**config.mk**
```make
export PLATFORM = ihp-sg13g2
export DESIGN_NAME = mem_ctrl_flat
export DESIGN_NICKNAME = d
export VERILOG_FILES = /design/src/rtl/mem_ctrl_if.sv /design/src/rtl/mem_ctrl.sv /design/src/flat_wrapper.sv
export SDC_FILE = /design/constraint.sdc
export NUM_CORES = 1
export LEC_CHECK = 0
export BUFFER_PORTS_ARGS = -buffer_cell sg13g2_buf_4
export CAP_MARGIN = 20
export CORE_ASPECT_RATIO = 0.7
export CORE_UTILIZATION = 50
export CTS_BUF_LIST = sg13g2_buf_4 sg13g2_buf_8
export DETAILED_ROUTE_END_ITERATION = 8
export PLACE_DENSITY = 0.84
export SYNTH_ARGS = -nofsm -noshare
export SYNTH_HDL_FRONTEND = slang
export SYNTH_SLANG_ARGS = --single-unit
```
**constraint.sdc**
```tcl
create_clock -name clk -period 4.65 [get_ports clk]
set_input_delay 0.465 -clock clk [delete_from_list [all_inputs] [get_ports clk]]
set_output_delay 0.465 -clock clk [all_outputs]
set_load 0.01 [all_outputs]
```
**src/rtl/mem_ctrl_if.sv**
```systemverilog
// Memory bus between the MEM-stage controller (master) and the data memory (slave).
// Strobe and ready are active-low.
interface mem_ctrl_if;
   logic        bus_as_;
   logic        bus_rw;
   logic [29:0] bus_addr;
   logic [3:0]  bus_be;
   logic [31:0] bus_wr_data;
   logic [31:0] bus_rd_data;
   logic        bus_rdy_;

   modport master (
      output bus_as_, bus_rw, bus_addr, bus_be, bus_wr_data,
      input  bus_rd_data, bus_rdy_
   );

   modport slave (
      input  bus_as_, bus_rw, bus_addr, bus_be, bus_wr_data,
      output bus_rd_data, bus_rdy_
   );
endinterface

```
**src/rtl/mem_ctrl.sv**
```systemverilog
// MEM-stage load/store controller: IDLE -> BUS -> DONE handshake with the data bus.
// Optional bus timeout enabled by defining MEM_BUS_TIMEOUT_EN.
module mem_ctrl (
   input  logic        clk,
   input  logic        reset,
   input  logic        ex_en,
   input  logic [3:0]  ex_mem_op,
   input  logic [31:0] ex_out,
   input  logic [31:0] ex_mem_wr_data,
   input  logic        stall,
   input  logic        flush,
   mem_ctrl_if.master  bus,
   output logic [31:0] out,
   output logic        miss_align,
   output logic        busy,
   output logic        bus_err
);
   localparam logic [3:0] OP_LB  = 4'd1;
   localparam logic [3:0] OP_LH  = 4'd2;
   localparam logic [3:0] OP_LW  = 4'd3;
   localparam logic [3:0] OP_LBU = 4'd4;
   localparam logic [3:0] OP_LHU = 4'd5;
   localparam logic [3:0] OP_SB  = 4'd6;
   localparam logic [3:0] OP_SH  = 4'd7;
   localparam logic [3:0] OP_SW  = 4'd8;

   typedef enum logic [1:0] {IDLE, BUS, DONE} state_t;
   state_t state_q, state_d;

   logic        is_byte, is_half, is_word;
   logic        is_load, is_store, acc;
   logic [3:0]  be_d;
   logic [31:0] wdat_d;
   logic [31:0] rd_buf;
   logic [3:0]  op_q;
   logic [1:0]  off_q;
   logic        discard_q;
   logic        tmo;

   function automatic logic [31:0] fmt(
      input logic [3:0]  op,
      input logic [1:0]  off,
      input logic [31:0] d
   );
      logic [7:0]  b;
      logic [15:0] h;
      b = d[{off, 3'b000} +: 8];
      h = off[1] ? d[31:16] : d[15:0];
      case (op)
         OP_LB:   fmt = {{24{b[7]}}, b};
         OP_LBU:  fmt = {24'd0, b};
         OP_LH:   fmt = {{16{h[15]}}, h};
         OP_LHU:  fmt = {16'd0, h};
         default: fmt = d;
      endcase
   endfunction

   always_comb begin
      is_byte  = ex_mem_op inside {OP_LB, OP_LBU, OP_SB};
      is_half  = ex_mem_op inside {OP_LH, OP_LHU, OP_SH};
      is_word  = ex_mem_op inside {OP_LW, OP_SW};
      is_load  = ex_mem_op inside {OP_LB, OP_LH, OP_LW, OP_LBU, OP_LHU};
      is_store = ex_mem_op inside {OP_SB, OP_SH, OP_SW};
   end

   assign miss_align = ex_en &
      ((is_half & ex_out[0]) | (is_word & (|ex_out[1:0])));
   assign acc = ex_en & (is_load | is_store) & ~miss_align & ~flush;

   always_comb begin
      be_d   = 4'b0000;
      wdat_d = ex_mem_wr_data;
      unique case (1'b1)
         is_byte: begin
            be_d   = 4'b0001 << ex_out[1:0];
            wdat_d = {4{ex_mem_wr_data[7:0]}};
         end
         is_half: begin
            be_d   = ex_out[1] ? 4'b1100 : 4'b0011;
            wdat_d = {2{ex_mem_wr_data[15:0]}};
         end
         is_word: be_d = 4'b1111;
         default: be_d = 4'b0000;
      endcase
   end

`ifdef MEM_BUS_TIMEOUT_EN
   logic [7:0] tmo_q;
   logic       err_q;

   // Fires on the 255th BUS cycle, the one that takes the counter to 255.
   assign tmo     = (tmo_q == 8'd254) & bus.bus_rdy_;
   assign bus_err = err_q;

   always_ff @(posedge clk or posedge reset) begin
      if (reset) begin
         tmo_q <= 8'd0;
         err_q <= 1'b0;
      end else begin
         if (state_q == IDLE && acc)
            tmo_q <= 8'd0;
         else if (state_q == BUS)
            tmo_q <= tmo_q + 8'd1;
         if (state_q == BUS && state_d == DONE && tmo)
            err_q <= 1'b1;
         else if (state_q == DONE && state_d != DONE)
            err_q <= 1'b0;
      end
   end
`else
   assign tmo     = 1'b0;
   assign bus_err = 1'b0;
`endif

   always_comb begin
      state_d = state_q;
      busy    = 1'b0;
      out     = 32'd0;
      case (state_q)
         IDLE: begin
            if (acc) begin
               state_d = BUS;
               busy    = 1'b1;
            end else if (!miss_align) begin
               out = ex_out;
            end
         end
         BUS: begin
            busy = 1'b1;
            if (!bus.bus_rdy_)
               state_d = (discard_q | flush) ? IDLE : DONE;
            else if (tmo)
               state_d = DONE;
         end
         DONE: begin
            if (bus.bus_rw && !bus_err)
               out = fmt(op_q, off_q, rd_buf);
            if (!stall)
               state_d = IDLE;
         end
         default: state_d = IDLE;
      endcase
   end

   always_ff @(posedge clk or posedge reset) begin
      if (reset) begin
         state_q         <= IDLE;
         bus.bus_as_     <= 1'b1;
         bus.bus_rw      <= 1'b1;
         bus.bus_addr    <= 30'd0;
         bus.bus_be      <= 4'd0;
         bus.bus_wr_data <= 32'd0;
         rd_buf          <= 32'd0;
         discard_q       <= 1'b0;
         op_q            <= 4'd0;
         off_q           <= 2'd0;
      end else begin
         state_q <= state_d;
         if (state_q == IDLE && acc) begin
            bus.bus_as_     <= 1'b0;
            bus.bus_rw      <= is_load;
            bus.bus_addr    <= ex_out[31:2];
            bus.bus_be      <= be_d;
            bus.bus_wr_data <= wdat_d;
            op_q            <= ex_mem_op;
            off_q           <= ex_out[1:0];
            discard_q       <= 1'b0;
         end
         if (state_q == BUS) begin
            if (!bus.bus_rdy_)
               rd_buf <= bus.bus_rd_data;
            if (state_d != BUS) begin
               bus.bus_as_ <= 1'b1;
               discard_q   <= 1'b0;
            end else if (flush) begin
               discard_q <= 1'b1;
            end
         end
      end
   end
endmodule

```
**src/flat_wrapper.sv**
```systemverilog
// flat-port wrapper written by rule: the top's interface ports become plain ports
module mem_ctrl_flat 
  (clk, reset, ex_en, ex_mem_op, ex_out, ex_mem_wr_data, stall, flush, out, miss_align, busy, bus_err, bus_bus_as_, bus_bus_rw, bus_bus_addr, bus_bus_be, bus_bus_wr_data, bus_bus_rd_data, bus_bus_rdy_);
  mem_ctrl_if bus_i ();
  input  logic clk;
  input  logic reset;
  input  logic ex_en;
  input  logic [3:0] ex_mem_op;
  input  logic [31:0] ex_out;
  input  logic [31:0] ex_mem_wr_data;
  input  logic stall;
  input  logic flush;
  output logic [31:0] out;
  output logic miss_align;
  output logic busy;
  output logic bus_err;
  output wire logic [$bits(bus_i.bus_as_)-1:0] bus_bus_as_;
  output wire logic [$bits(bus_i.bus_rw)-1:0] bus_bus_rw;
  output wire logic [$bits(bus_i.bus_addr)-1:0] bus_bus_addr;
  output wire logic [$bits(bus_i.bus_be)-1:0] bus_bus_be;
  output wire logic [$bits(bus_i.bus_wr_data)-1:0] bus_bus_wr_data;
  input wire logic [$bits(bus_i.bus_rd_data)-1:0] bus_bus_rd_data;
  input wire logic [$bits(bus_i.bus_rdy_)-1:0] bus_bus_rdy_;
  assign bus_bus_as_ = bus_i.bus_as_;
  assign bus_bus_rw = bus_i.bus_rw;
  assign bus_bus_addr = bus_i.bus_addr;
  assign bus_bus_be = bus_i.bus_be;
  assign bus_bus_wr_data = bus_i.bus_wr_data;
  assign bus_i.bus_rd_data = bus_bus_rd_data;
  assign bus_i.bus_rdy_ = bus_bus_rdy_;
  mem_ctrl u_core (.clk(clk), .reset(reset), .ex_en(ex_en), .ex_mem_op(ex_mem_op), .ex_out(ex_out), .ex_mem_wr_data(ex_mem_wr_data), .stall(stall), .flush(flush), .bus(bus_i), .out(out), .miss_align(miss_align), .busy(busy), .bus_err(bus_err));
endmodule
```
# --- Word level (Yosys, flattened, before mapping) ---
# Cells that the tools add are included.
totals:
  regBits: 109
  in_bits: 106
  out_inout_bits: 103
op_classes:
  eq_ne: 15
  shift: 2
  muxes: 23
  bitwise: 12
  n_reduce_logical: 9
op_table:
  columns: ["op", "n"]
  rows:
  - ["32-bit case mux with 2 select lines", 2]
  - ["32-bit case mux with 4 select lines", 1]
  - ["32-bit 2-to-1 mux", 3]
  - ["32-bit by 6-bit variable part select with 8-bit output", 1]
  - ["4-bit by 3-bit == test with 1-bit output, second input constant", 6]
  - ["16-bit 2-to-1 mux", 1]
  - ["4-bit by 2-bit == test with 1-bit output, second input constant", 3]
  - ["4-bit case mux with 3 select lines", 1]
  - ["3-bit nonzero test", 3]
  - ["4-bit by 1-bit == test with 1-bit output, second input constant", 2]
  - ["1-bit 2-to-1 mux", 8]
  - ["2-bit 2-to-1 mux", 4]
  - ["1-bit bitwise AND", 6]
  - ["2-bit case mux with 3 select lines", 1]
  - ["5-bit nonzero test", 1]
  - ["4-bit == test, second input constant", 1]
  - ["4-bit 2-to-1 mux", 1]
  - ["1-bit by 2-bit left shift with 4-bit output, first input constant", 1]
  - ["1-bit NOT", 3]
  - ["1-bit bitwise OR", 3]
  - ["2-bit by 1-bit == test with 1-bit output, second input constant", 1]
  - ["2-bit == test, second input constant", 1]
  - ["2-bit logical NOT", 1]
  - ["2-bit by 1-bit inequality test with 1-bit output, second input constant", 1]
  - ["other kinds (5)", 5]

# --- Logic depth before layout (Yosys ltp) ---
depth:
  depth_word: 13
  mapped_depth: 9

# --- Least setup slack after synthesis ---
# Ideal clock, no wire load.
synth_timing:
  kind: "input to output"
  startpoint: "input port ex_out[1]"
  endpoint: "output port out[11]"
  t_arrival_ps: 1533
  required_time_ps: 4185
  path_slack_ps: 2652
  cell_stages: 9
  path_cell_list: "buf_1 a21o_1 and2_1 a221oi_1 buf_1 nand3_1 buf_1 buf_2 o21ai_1"
synth_via:
  elab_chain_cells: 9
  elab_cells_between_ends: 10
synth_rtl:
  columns: ["element", "line", "text"]
  rows:
  - ["start: declaration", "flat_wrapper.sv:9", "input logic [31:0] ex_out;"]
  - ["2-bit OR reduction (*)", "mem_ctrl.sv:67", "((is_half & ex_out[0]) | (is_word & (|ex_out[1:0])));"]
  - ["1-bit bitwise AND (*)", "mem_ctrl.sv:67", null]
  - ["1-bit bitwise OR (*)", "mem_ctrl.sv:67", null]
  - ["1-bit bitwise AND (*)", "mem_ctrl.sv:66", "assign miss_align = ex_en &"]
  - ["1-bit NOT", "mem_ctrl.sv:68", "assign acc = ex_en & (is_load | is_store) & ~miss_align & ~flush;"]
  - ["1-bit bitwise AND (2 in series)", "mem_ctrl.sv:68", null]
  - ["32-bit 2-to-1 mux (*)", "mem_ctrl.sv:121", "if (acc) begin"]
  - ["32-bit case mux with 2 select lines (*)", "mem_ctrl.sv:119", "case (state_q)"]
  - ["end: declaration", "flat_wrapper.sv:13", "output logic [31:0] out;"]
# Every way passes the cells marked *; elsewhere a longest branch is shown, timed or not.

# --- Final worst setup path ---
layout_timing:
  startpoint: "input port ex_mem_op[3]"
  endpoint: "output port out[28]"
layout_via:
  elab_chain_cells: 10
  elab_cells_between_ends: 24
layout_rtl:
  columns: ["element", "line", "text"]
  rows:
  - ["start: declaration", "flat_wrapper.sv:8", "input logic [3:0] ex_mem_op;"]
  - ["4-bit by 2-bit == test with 1-bit output (tied with other cells)", "mem_ctrl.sv:60, mem_ctrl.sv:62", null]
  - ["3-bit nonzero test or 2-bit nonzero test (tied branches)", "mem_ctrl.sv:60, mem_ctrl.sv:61", null]
  - ["1-bit bitwise AND", "mem_ctrl.sv:67", null]
  - ["1-bit bitwise OR", "mem_ctrl.sv:67", null]
  - ["1-bit bitwise AND", "mem_ctrl.sv:66", null]
  - ["1-bit NOT", "mem_ctrl.sv:68", null]
  - ["1-bit bitwise AND (2 in series)", "mem_ctrl.sv:68", null]
  - ["32-bit 2-to-1 mux (*)", "mem_ctrl.sv:121", null]
  - ["32-bit case mux with 2 select lines (*)", "mem_ctrl.sv:119", null]
# Marks and branches as above.

==> out/metrics.yaml <==
hold_start: "u_core.bus.bus_as_$_DFF_PP1_"
fp-row-count: 31
drv_cap: 0
avgSynthCellArea_sq_um: 18.9
run_status: "finished, violations left"
period_needed_ns: 2.94
cp_cell_sequence: "buf_4 -> buf_1 -> nor2b_1 -> and3_1 -> a221oi_1 -> nand3_1 -> buf_1 -> buf_1 -> buf_1 -> o21ai_1 -> buf_4"
ys_warn_count: 1
dr_wl_metal4_microns: 704
fmax_mhz: 340
via_count: 4919
drv_fanout: 1
violations: "fanout limit"
cts-resized-gates: 0
wl_metal3_microns: 12600
cts_setup_buffers: 0
fp.coreArea_sq_um: 20300
rr_worst_depth: 6
detail_route.wl_per_cell_microns: 32.3
final_area_sq_um: 13900
min_to: "u_core.bus.bus_as_$_DFF_PP1_"
initial_core_util: 0.521
setup_violations: 0
floorplan.io_pins: 209
crit_top_cell: "buf_1"
ys_types: 36
die_h_microns: 157
first_pass_iters: 4
drtIter0Drc: 289
final_max_slew_viol_count: 0
cts_tree: "done"
r2r-start: "u_core.state_q[0]$_DFF_PP0_"
multiInputGateArea_sq_um: 4480
final_util: 0.684
clock_skew_ns: 0.00792
max_slew_margin: 0.773
rsz0062_at_grt: "no"
holdBufCountCts: 0
r2r_slack_ns: 2.91
grt_pass1_wl_microns: 38700
holdCritPathClass: "reg -> reg"
drc: 0
drtAntennaViolNets: 0
seqCellArea_sq_um: 5340
wl_metal2_microns: 12400
root_buffer: "buf_8"
crit_family: "buffers and inverters"
dp_hpwl_microns: 21800
cp_slowest_cell: "a221oi_1"
fillers: 930
cts_sinks: 109
port_buffers: 207
layout_worst_path_cycle_share: 0.633
ys_ff_latch: 109
drt-total-wl_microns: 25800
p_leak_nw: 522
grt_pass1_vias: 5263
finalPower_mw: 3.25
cp_max_fo: 8
cpPeakStageDelay_ns: 0.45
critPathLaunchType: "input pin"
critPathCaptureType: "output pin"
grt_max_degree: 17
synth_area_sq_um: 10600
dp_slack_ns: 1.74
crit_buf_inv: 6
ys_seq_area_frac: 0.505
via_per_inst: 6.16
synthCells: 561
hold_viol: 0
numCtsBuffers: 17
taps: 0
clk_pin_slew_worst_paths_ns: 0.03
layout_setup_ws_ns: 1.71
cts_buffer_depth: 2
worstMarginPinSlew_ns: 0.570
peakVddDrop_mv: 4.27
gr-total-overflow: 0
stdcell_count: 799
arrival_ns: 2.48
die_area_sq_um: 32700
layout.nets: 904
r2r_end: "u_core.bus.bus_wr_data[12]$_DFFE_PP0P_"
layout-drive-gt1-share: 0.288
synthesis.nets: 667
p_per_area_nw_per_um2: 234
placed_area_sq_um: 13500
die_w_microns: 209
syn2layout_area_growth_pct: 31.2
antenna_cells: 0
htreeDepth: 4
hold_depth: 2
crit_type: "in -> out"
dp_cells: 779
setup_tns_ns: 0
clk_latency_ns: 0.24
crit_required_ns: 4.18
gp_congestion: 0.613
antenna_found_initial: 0
track_usage: 0.105
whs_ns: 0.305
where the power goes:
group	total, mW	switching (mW)	internal (mW)
clock network	0.484	0.215	0.268
registers	1.90	0.178	1.72
logic	0.866	0.345	0.520
total	3.25	0.738	2.51
cells in the final DEF (no fill, tap or decap), drive strengths merged:
| cell | n |
|---|---|
| or2 | 13 |
| and3 | 2 |
| and2 | 11 |
| nand3b | 2 |
| nand3 | 23 |
| dfrbpq | 109 |
| xor2 | 1 |
| mux2 | 114 |
| a221oi | 12 |
| nand2b | 4 |
| buf | 278 |
| nor2 | 15 |
| and4 | 4 |
| a21oi | 43 |
| a21o | 5 |
| nor4 | 3 |
| tielo | 1 |
| nor3 | 4 |
| inv | 47 |
| or4 | 1 |
| xnor2 | 2 |
| nand4 | 1 |
| a22oi | 11 |
| mux4 | 1 |
| nand2 | 36 |
| nor2b | 17 |
| o21ai | 39 |
registers in the layout, summed over array words and instances, names as in the netlist:
name and count:
u_core.bus.bus_wr_data 32, u_core.rd_buf 32, u_core.bus.bus_addr 30, u_core.bus.bus_be 4, u_core.op_q 4, u_core.off_q 2, u_core.state_q 2, u_core.bus.bus_as_ 1
u_core.bus.bus_rw 1, u_core.discard_q 1
logic make-up after synthesis:
family | synth area share
simple gates | 0.116
mux | 0.199
compound gates | 0.104
flops | 0.505
buf+inv | 0.0713
xor+xnor | 0.00412
other cells | 0.000686
layout make-up:
cell class	count	area share
clock buffers	17	0.0289
flip-flops and latches	109	0.385
inverters	44	0.0173
tie cells	1	0.000523
multi-input cells	364	0.323
repair buffers	261	0.245
clock inverters	3	0.00118
worst min-delay path: stages, from the launching register on:
cell	delay [ns]
dfrbpq_1	0.17
inv_1	0.04
a21oi_1	0.06
routing by layer:
metal / up-vias / track usage / part of all wire
Metal1: 2515 / - / -
Metal4: 6 / 0.00168 / 0.027
Metal2: 2263 / 0.244 / 0.48
Metal5: - / 0 / 0.00081
Metal3: 135 / 0.182 / 0.49
worst max path at each step:
stage | slack (ns) | start | cells after the start | endpoint
final | 1.71 | ex_mem_op[3] | 11 | out[28]
after floorplan | 2.11 | reset | 1 | u_core.bus.bus_addr[0]$_DFFE_PP0P_
after global placement | 1.91 | ex_mem_op[3] | 11 | out[25]
after CTS | 1.73 | ex_mem_op[3] | 11 | out[28]
after global routing | 1.48 | ex_mem_op[3] | 11 | out[25]
after detailed placement | 1.74 | ex_mem_op[3] | 11 | out[28]
synth_stat cells:
master | count | area, sq um
nor2b_1 | 16 | 145
buf_4 | 5 | 72.6
a21oi_1 | 43 | 390
inv_1 | 44 | 240
nand3b_1 | 2 | 25.4
buf_8 | 3 | 70.8
buf_2 | 2 | 18.1
nor4_1 | 1 | 10.9
mux2_2 | 1 | 20.0
a22oi_1 | 11 | 119
nor4_2 | 2 | 43.5
nor2b_2 | 1 | 12.7
nand2_1 | 35 | 254
mux2_1 | 113 | 2050
or4_1 | 1 | 14.5
or2_1 | 13 | 118
nor3_1 | 3 | 27.2
xor2_1 | 1 | 14.5
nand4_1 | 1 | 10.9
buf_1 | 30 | 218
tielo | 1 | 7.26
and3_1 | 2 | 25.4
nor3_2 | 1 | 16.3
a21o_1 | 5 | 63.5
xnor2_1 | 2 | 29.0
buf_16 | 3 | 136
mux4_1 | 1 | 38.1
nor2_1 | 15 | 109
nand2b_1 | 4 | 36.3
a221oi_1 | 12 | 174
and4_1 | 4 | 58.1
and2_1 | 11 | 99.8
nand2_2 | 1 | 10.9
o21ai_1 | 39 | 354
dfrbpq_1 | 109 | 5340
nand3_1 | 23 | 209
Power figures use the tool's default switching activity.
